### config.mk
export PLATFORM = asap7
export DESIGN_NAME = hazard_stall_ctrl
export DESIGN_NICKNAME = d
export VERILOG_FILES = /design/src/rtl/hazard_stall_ctrl.sv
export SDC_FILE = /design/constraint.sdc
export NUM_CORES = 1
export LEC_CHECK = 0
export BUFFER_PORTS_ARGS = -buffer_cell BUFx4_ASAP7_75t_R
export CAP_MARGIN = 5
export CORE_MARGIN = 0.5
export CORE_UTILIZATION = 50
export CORNER = BC
export DETAILED_ROUTE_END_ITERATION = 16
export PLACE_DENSITY_LB_ADDON = 0.3
export RECOVER_POWER = 25
export REMOVE_ABC_BUFFERS = 1
export SLEW_MARGIN = 5
export SYNTH_ARGS = -nofsm -noshare
export SYNTH_HDL_FRONTEND = slang
export SYNTH_SLANG_ARGS = --single-unit
export TNS_END_PERCENT = 10
### constraint.sdc
# times in ps, capacitances in fF
create_clock -name clk -period 391 [get_ports clk]
set_input_delay 97.75 -clock clk [delete_from_list [all_inputs] [get_ports clk]]
set_output_delay 97.75 -clock clk [all_outputs]
set_load 10 [all_outputs]
### src/rtl/hazard_stall_ctrl.sv
// Pipeline hazard unit: sequences PC / IF-ID / ID-EX control for load-use, branch/jump,
// instruction-memory wait and multi-cycle mult/div hazards, and counts stall cycles.
module hazard_stall_ctrl #(
    parameter int MD_LATENCY = 4,
    parameter int CNT_W      = 6
) (
    input  logic        clk,
    input  logic        rst,
    input  logic [4:0]  id_rs,
    input  logic [4:0]  id_rt,
    input  logic        id_uses_rt,
    input  logic        id_ex_memread,
    input  logic [4:0]  id_ex_rt,
    input  logic        ex_branch_taken,
    input  logic        id_jump,
    input  logic        id_md_start,
    input  logic        id_md_read,
    input  logic        imem_ready,
    output logic        pc_write,
    output logic        if_id_write,
    output logic        if_id_flush,
    output logic        id_ex_flush,
    output logic        md_busy,
    output logic [15:0] stall_count
);

    typedef enum logic {RUN, MD_BUSY} state_t;

    state_t           state;
    logic [CNT_W-1:0] md_cnt;
    logic             lu_haz;
    logic             md_haz;
    logic             md_accept;

    assign lu_haz = id_ex_memread && (id_ex_rt != 5'd0) &&
                    ((id_ex_rt == id_rs) || (id_uses_rt && (id_ex_rt == id_rt)));
    assign md_haz  = (state == MD_BUSY) && (id_md_start || id_md_read);
    assign md_busy = (state == MD_BUSY);

    // A taken branch squashes the ID instruction, so it may neither stall nor start mult/div.
    always_comb begin
        pc_write    = 1'b1;
        if_id_write = 1'b1;
        if_id_flush = 1'b0;
        id_ex_flush = 1'b0;
        md_accept   = 1'b0;
        if (rst) begin
            pc_write    = 1'b0;
            if_id_write = 1'b0;
            if_id_flush = 1'b1;
            id_ex_flush = 1'b1;
        end else if (ex_branch_taken) begin
            if_id_write = 1'b0;
            if_id_flush = 1'b1;
            id_ex_flush = 1'b1;
        end else if (!imem_ready || lu_haz || md_haz) begin
            pc_write    = 1'b0;
            if_id_write = 1'b0;
            id_ex_flush = 1'b1;
        end else if (id_jump) begin
            if_id_write = 1'b0;
            if_id_flush = 1'b1;
            md_accept   = id_md_start && (state == RUN);
        end else begin
            md_accept   = id_md_start && (state == RUN);
        end
    end

    always_ff @(posedge clk or posedge rst) begin
        if (rst) begin
            state  <= RUN;
            md_cnt <= '0;
        end else begin
            case (state)
                RUN: begin
                    if (md_accept) begin
                        state  <= MD_BUSY;
                        md_cnt <= CNT_W'(MD_LATENCY - 1);
                    end
                end
                MD_BUSY: begin
                    if (md_cnt != '0) md_cnt <= md_cnt - 1'b1;
                    else              state  <= RUN;
                end
                default: state <= RUN;
            endcase
        end
    end

    always_ff @(posedge clk or posedge rst) begin
        if (rst)
            stall_count <= 16'd0;
        else if (!pc_write && (stall_count != 16'hFFFF))
            stall_count <= stall_count + 16'd1;
    end

endmodule

# Word-level counts from Yosys, hierarchy flattened

Cells that the tools add are included.

Add/subtract/negate cells: 2
Eq/ne operators: 5
Mux-type cells: 23
Bitwise operators: 1
Reductions and logical operators: 15

Operators by type and width:

| cell                  | number |
|---|---|
| $mux 1                | 19 |
| $add 16x1->16 const B | 1 |
| $ne 16x16->1 const B  | 1 |
| $mux 6                | 2 |
| $pmux 6 s2            | 1 |
| $eq 5x5->1            | 2 |
| $logic_and 1x1->1     | 6 |
| $reduce_bool 6->1     | 1 |
| $sub 6x1->6 const B   | 1 |
| $reduce_bool 5->1     | 1 |
| $logic_or 1x1->1      | 4 |
| $logic_not 1->1       | 2 |
| $ne 2x1->1 const B    | 1 |
| $ne 2x2->1 const B    | 1 |
| $pmux 1 s2            | 1 |
| $reduce_and 2->1      | 1 |
| $not 1->1             | 1 |

Flip-flop bits (word level): 23
Input bits: 24
Word-level logic and storage cells: 49

# Depth between registers and ports, before layout

Gate-level depths: netlist of run 1.

Word-level depth: 11
Depth in mapped cells: 8
Gate-level depth less buffers: 7

# Least setup slack after synthesis of run 1

Ideal clock, no wire load.

Kind: input to output
Start: input id_ex_rt[0]
End: output if_id_write
Arrival time: 263.3 ps
Data required time: 293.2 ps
Slack: 29.9 ps
Stages on the path: 6
Buffers on the path: 0
Cell sequence: XNOR2x2 > AND5x1 > AOI21x1 > OA21x2 > NAND2x1 > NOR2x1

Cells in the longest elaborated chain, start to end: 9

RTL lines:

| item                               | RTL line | text |
|---|---|---|
| from (decl)                        | 13       | `input logic [4:0] id_ex_rt,` |
| $eq 5x5->1                         | 36       | `((id_ex_rt == id_rs) \|\| (id_uses_rt && (id_ex_rt == id_rt)));` |
| $logic_and 1x1->1                  | 36       |  |
| $logic_or 1x1->1                   | 36       |  |
| $logic_and 1x1->1 (*)              | 35       | `assign lu_haz = id_ex_memread && (id_ex_rt != 5'd0) &&` |
| $logic_or 1x1->1 (*) (2 in series) | 56       | `end else if (!imem_ready \|\| lu_haz \|\| md_haz) begin` |
| $mux 1 (*)                         | 56       |  |
| $mux 1 (*)                         | 52       | `end else if (ex_branch_taken) begin` |
| $mux 1 (*)                         | 47       | `if (rst) begin` |
| to (decl)                          | 20       | `output logic if_id_write,` |

Every way passes the cells marked *; elsewhere a longest branch is shown, timed or not.

# Final worst setup path of run 1

Start: input id_ex_rt[0]
End: output pc_write

Cells in the longest elaborated chain, start to end: 9

RTL lines:

| item                               | RTL line | text |
|---|---|---|
| $eq 5x5->1                         | 36       |  |
| $logic_and 1x1->1                  | 36       |  |
| $logic_or 1x1->1                   | 36       |  |
| $logic_and 1x1->1 (*)              | 35       |  |
| $logic_or 1x1->1 (*) (2 in series) | 56       |  |
| $mux 1 (*)                         | 56       |  |
| $mux 1 (*)                         | 52       |  |
| $mux 1 (*)                         | 47       |  |
| to (decl)                          | 19       | `output logic pc_write,` |

Marks and branches as above.

==> flow_summary_export.csv, run 1 <==
group,metric,value,unit
status,outcome,"completed",
place,place.gp.congestion,0.496,
timing,finalClockSkew,3.34,ps
timing,slew_headroom,74.7,%
clock_tree,clkLatencyLatePin,36,ps
pwr,vdd_drop_max,5020,µV
cells_and_area,syn_to_final_growth,32.9,%
logic_synthesis,netlist_instances,141,
pwr,power_density,20800,nW/µm²
drt,postRouteAntennaNets,0,
floorplanning,dieHeight,7.47,µm
floorplanning,coreArea,39.9,µm²
logic_synthesis,synth_seq_cells,23,
clock_tree,cts_setup_buffers,0,
setup_path,r2r_slack,137,ps
global_routing,grt_pass1_vias,1457,
logic_synthesis,synth.distinct_cells,28,
setup_path,endpoint_kind,"output port",
clock_tree,tritoncts,"done",
timing,max_freq,2830,MHz
logic_synthesis,ys.flop_type,"DFFASRHQNx1",
clock_tree,numCtsBuffers,3,
drt,firstDrtPassIters,2,
timing,hold_viol,0,
clock_tree,clkTransAtPathRegs,29,ps
setup_path,rr_worst_depth,6,
setup_path,critPathMaxFanout,15,
logic_synthesis,syn_area_per_cell,0.148,µm²
floorplanning,rows,23,
setup_path,rr_startpoint,"stall_count[1]",
clock_tree,holdBufCountCts,0,
worst_hold_path,min-delay-start,"stall_count[14]",
drt,vias,1514,
logic_synthesis,yosysMostFrequentCell,"DFFASRHQNx1",
clock_tree,htree_levels,1,
clock_tree,cts_sinks,23,
global_routing,grtUsageTotal,8.49,%
logic_synthesis,ys_seq_area_share,41.7,%
flow_run,maxCapViolations,0,
global_routing,gr-total-overflow,0,
drt,vias_per_cell,5.96,
floorplanning,num_io_pins,45,
timing,tightest_slew,80.9,ps
logic_synthesis,yosysTopAreaCell,"DFFASRHQNx1",
setup_path,reg2reg_to,"stall_count[3]",
worst_hold_path,min_delay_path_depth,1,
cells_and_area,final_cells,254,
timing,fin_crit,353,ps
global_routing,grt_max_degree,24,
worst_hold_path,min_path_type,"reg -> reg",
drt,wl_m2,118,µm
drt,highest-signal-layer,"M5",
clock_tree,root_buffer,"BUFx2",
setup_path,start_kind,"input pin",
clock_tree,clk_path_buf_depth,2,
timing,drv_slew,0,
timing,rsz0062_at_grt,"false",
drt,wl_m3,191,µm
cells_and_area,n_antenna_cell,0,
logic_synthesis,synthTopCellsByArea,"DFFASRHQNx1 (42%), XNOR2x2 (11%), XNOR2x1 (8.4%)",
logic_synthesis,async_flop_share,100,%
worst_hold_path,hold-path-endpoint,"stall_count[14]",
logic_synthesis,synth_top_area_share,41.7,%
timing,final-setup-viol-count,0,
place,place_inst,250,
timing,whs,41.9,ps
global_routing,grt_pass1_wl,624,µm
setup_path,path_class,"in -> out",
drt,drt_iter0_markers,36,
cells_and_area,nNetsFinal,233,
place,portBuffers,44,
timing,finalCritPeriodShare,90.4,%
cells_and_area,drive_above_1_share,38.5,%
timing,tns,0,ps
drt,drc,0,
setup_path,cp.arrival,256,ps
setup_path,worstPathRequired,293,ps
drt,m4_length,34,µm
floorplanning,die_w,7.47,µm
logic_synthesis,yosysWarnings,1,
place,hpwl,300,µm
clock_tree,cts-resized-gates,0,
pwr,cellLeakagePower,15.5,nW
floorplanning,dieArea,55.8,µm²
logic_synthesis,synth_commonest_cells,"DFFASRHQNx1 (23), INVx1 (21), XNOR2x2 (14)",
logic_synthesis,synth.cell_area,20.9,µm²
drt,wirelength,359,µm
drt,wl_per_cell,1.41,µm
floorplanning,start_util,52.4,%
==> cell usage in the layout (no fill, tap or decap), types with 2 or more instances in the layout <==
master / netlist / layout
OR4x1: 8 / 8
OR3x2: 4 / 4
XNOR2x2: 14 / 14
TIEHIx1: 1 / 23
AND5x1: 2 / 2
AND3x1: 3 / 3
OR5x1: 4 / 4
NOR2x1: 9 / 9
INVx1: 21 / 21
BUFx2: 2 / 4
OR2x2: 3 / 3
OR3x1: 3 / 3
OA21x2: 5 / 5
XNOR2x1: 10 / 10
AO21x1: 8 / 8
AOI21x1: 7 / 7
DFFASRHQNx1: 23 / 23
AND4x1: 2 / 2
BUFx4: 0 / 44
NAND2x1: 2 / 2
==> kinds of logic after synthesis <==
kind of cell	synth area share, %
other	0.209
XOR/XNOR	19.1
AND/OR/NAND/NOR	20.2
buffers and inverters	6.76
AO/OA/AOI/OAI	12.1
flip-flops	41.7
==> final cells by class <==
class                   count  area [µm²]
fillers                   213        12.1
repair buffers             45        4.56
clock buffers               4       0.452
multi-input cells          91        10.7
tie cells                  23        1.01
well taps                  46        1.34
flip-flops and latches     23        8.72
inverters                  22       0.977
==> stage by stage <==
stage / instance area (µm²) / power (mW) / util (%) / setup WS [ps]
2_1_floorplan: 21.4 / 0.446 / - / 29.9
3_3_place_gp: 27.4 / 0.522 / 68.6 / 40.5
3_5_place_dp: 27.4 / 0.527 / 68.6 / 38.7
4_1_cts: 27.8 / 0.580 / 69.7 / 38.5
5_1_grt: 27.8 / 0.593 / 69.7 / 34.2
6_report: 27.8 / 0.578 / 69.7 / 37.7
==> power by group <==
part	switching, mW	internal [mW]
combinational	0.194	0.139
sequential	0.0464	0.143
clock	0.0267	0.0278
total	0.268	0.310
==> critical path, stage by stage <==
cell and delay (ps):
BUFx4 18, XNOR2x2 21, AND5x1 33, AO21x1 14, AO21x2 18, INVx2 17, BUFx4 34
==> flip-flops by register name, indices dropped and copies added (netlist names) <==
signal	flops
md_busy	1
stall_count	16
md_cnt	6
==> worst max path at each step <==
| stage | start | end | slack [ps] |
|---|---|---|---|
| detailed placement | id_ex_rt[0] | pc_write | 39 |
| global placement | id_ex_rt[0] | pc_write | 40 |
| finish | id_ex_rt[0] | pc_write | 38 |
| global route | id_ex_rt[0] | pc_write | 34 |
| floorplan | id_ex_rt[0] | if_id_write | 30 |
| CTS | id_ex_rt[0] | pc_write | 39 |
==> metal layers <==
layer	up-vias	GRT usage, %
M1	567	-
M2	820	17.6
M3	100	17.7
M4	27	3.47
M5	0	2.80
M6	0	0
M7	-	0
Power figures use the tool's default switching activity.
==> inputs of run 2 (changes only) <==
- ABC_AREA: unset -> 1
==> run 2 against run 1 <==
  * Clock-buffer cell count unchanged
  * Register-to-register slack better by 5 ps
  * Non-clock buffer count up 1
  * Routed wire length up 20%
  * Cell area up 26%
  * Sequential cell count did not move
  * Setup slack better by 16 ps
  * Cell count is 26% higher
  * Highest routed layer unchanged
==> flow_summary_export.csv, run 2 <==
group,metric,value,unit
floorplanning,coreArea,53.9,µm²
cells_and_area,nNetsFinal,291,
logic_synthesis,netlist_instances,198,
clock_tree,numCtsBuffers,3,
clock_tree,htree_levels,1,
logic_synthesis,yosysTopAreaCell,"DFFASRHQNx1",
pwr,swShare,44.7,%
cells_and_area,final_cells,320,
cells_and_area,n_antenna_cell,0,
logic_synthesis,ys.flop_type,"DFFASRHQNx1",
logic_synthesis,yosysWarnings,1,
clock_tree,clk_path_buf_depth,2,
global_routing,grt_pass1_vias,1795,
timing,rsz0062_at_grt,"false",
drt,postRouteAntennaNets,0,
cells_and_area,most-common-layout-cells,"BUFx4 (44), OAI21x1 (35), INVx1 (28)",
floorplanning,start_util,51.7,%
logic_synthesis,synth.distinct_cells,25,
pwr,combPwrFrac,51.2,%
drt,wl_per_cell,1.34,µm
clock_tree,tritoncts,"done",
timing,finalCritPeriodShare,86.2,%
timing,hold_viol,0,
cells_and_area,regMostFlops,"stall_count",
logic_synthesis,ys_seq_area_share,31.3,%
clock_tree,holdBufCountCts,0,
pwr,pwr-share-seq,30.8,%
pwr,pwr-share-clk,17.9,%
setup_path,path_class,"in -> out",
setup_path,worstPathRequired,293,ps
drt,vias,1799,
timing,slew_headroom,76.0,%
setup_path,cp.arrival,239,ps
timing,tightest_slew,76.9,ps
floorplanning,dieArea,71.7,µm²
global_routing,gr-total-overflow,0,
worst_hold_path,min_path_type,"reg -> reg",
drt,wirelength,430,µm
cells_and_area,largest_reg_flops,16,
floorplanning,rows,27,
clock_tree,root_buffer,"BUFx2",
cells_and_area,syn_to_final_growth,25.5,%
clock_tree,cts-resized-gates,0,
logic_synthesis,synth_commonest_cells,"OAI21x1 (35), INVx1 (28), DFFASRHQNx1 (23)",
global_routing,grtUsageTotal,8.31,%
flow_run,maxCapViolations,0,
clock_tree,clkLatencyLatePin,37,ps
setup_path,endpoint_kind,"output port",
timing,drv_slew,0,
place,portBuffers,44,
floorplanning,num_io_pins,45,
logic_synthesis,synth_top_area_share,31.3,%
place,place_inst,316,
global_routing,grt_max_degree,24,
setup_path,critPathMaxFanout,4,
floorplanning,dieHeight,8.47,µm
logic_synthesis,synth_seq_cells,23,
timing,max_freq,2970,MHz
timing,fin_crit,337,ps
logic_synthesis,syn_area_per_cell,0.141,µm²
status,outcome,"completed",
pwr,power_density,9100,nW/µm²
logic_synthesis,synth.cell_area,27.9,µm²
cells_and_area,drive_above_1_share,35.3,%
clock_tree,cts_setup_buffers,0,
logic_synthesis,synthTopCellsByArea,"DFFASRHQNx1 (31%), OAI21x1 (15%), XOR2x2 (12%)",
cells_and_area,nFillCells,308,
setup_path,start_kind,"input pin",
pwr,power.net_switching,142,µW
drt,drc,0,
pwr,vdd_drop_max,2370,µV
drt,drt_iter0_markers,16,
place,place.gp.congestion,0.537,
floorplanning,die_w,8.47,µm
logic_synthesis,yosysMostFrequentCell,"OAI21x1",
timing,final-setup-viol-count,0,
clock_tree,cts_sinks,23,
timing,tns,0,ps
pwr,internal_power,176,µW
cells_and_area,final_common_cell,"BUFx4",
global_routing,grt_pass1_wl,741,µm
place,hpwl,355,µm
timing,finalClockSkew,4.22,ps
drt,vias_per_cell,5.62,
logic_synthesis,async_flop_share,100,%
clock_tree,clkTransAtPathRegs,32,ps
pwr,cellLeakagePower,20.2,nW
drt,firstDrtPassIters,2,
[run 2: cells by family (layout without fill, tap and decap cells)]
| logic type | count (synthesis) | in the layout | share of synthesized area, % |
|---|---|---|---|
| simple gates | 61 | 61 | 24.8 |
| other cells | 1 | 23 | 0.157 |
| xor+xnor | 31 | 31 | 18.0 |
| compound gates | 46 | 46 | 18.6 |
| flops | 23 | 23 | 31.3 |
| buf+inv | 36 | 82 | 7.11 |
[run 2: layer usage]
layer,vias to the layer above,global-route usage (%),wire length (µm)
M6,0,0,0
M7,-,0,0
M5,0,2.20,13
M1,721,-,-
M3,82,16.9,220
M4,19,2.47,33
M2,977,18.8,163
[run 2: critical path, stage by stage]
cell	delay, ps
BUFx4	19
XNOR2x1	19
NAND2x1	13
NOR2x1	9
NAND2x1	9
NAND2x1	8
AOI21x1	18
NAND2x2	12
NOR2x1	8
BUFx4	25
[run 2: per-stage QoR]
| step | cell area, µm² | worst slack (ps) | hold WS [ps] | utilization [%] | power [mW] |
|---|---|---|---|---|---|
| 6_report | 35.0 | 53.8 | 36.8 | 64.9 | 0.319 |
| 5_1_grt | 35.0 | 47.4 | 37.8 | 64.9 | 0.327 |
| 4_1_cts | 35.0 | 53.5 | 37.0 | 64.9 | 0.320 |
| 3_5_place_dp | 34.6 | 54.0 | 36.9 | 64.1 | 0.264 |
| 3_3_place_gp | 34.6 | 55.0 | 36.0 | 64.1 | 0.263 |
| 2_1_floorplan | 28.3 | 50.2 | 34.9 | - | 0.225 |
[run 2: power groups by stage]
stage / logic (mW) / registers [mW] / clock network, mW
floorplan: 0.126 / 0.0988 / 0
global placement: 0.163 / 0.100 / 0
detailed placement: 0.164 / 0.100 / 0
CTS: 0.164 / 0.0982 / 0.0573
global route: 0.168 / 0.0993 / 0.0595
finish: 0.163 / 0.0983 / 0.0571
[run 2: path summary, 6_finish.rpt]
| kind | startpoint | end | slack, ps | cells after the start |
|---|---|---|---|---|
| worst min-delay path | md_cnt[5] | md_cnt[5] | 37 | 1 |
| worst max-delay path | id_ex_rt[1] | if_id_write | 54 | 10 |
| max in group asynchronous | rst | md_cnt[4] | 273 | 3 |
| min in group asynchronous | rst | stall_count[14] | 95 | 3 |
| worst min register to register | md_cnt[5] | md_cnt[5] | 37 | 1 |
| worst max register to register | stall_count[0] | stall_count[0] | 143 | 8 |
[run 2: final cells by class]
type | count | area (µm²) | share of cell area, %
Multi-Input combinational cell | 138 | 17.1 | 49.0
Inverter | 32 | 1.46 | 4.16
Sequential cell | 23 | 8.72 | 24.9
Tap cell | 54 | 1.57 | 4.50
Timing Repair Buffer | 46 | 4.65 | 13.3
Clock buffer | 4 | 0.452 | 1.29
Tie cell | 23 | 1.01 | 2.87
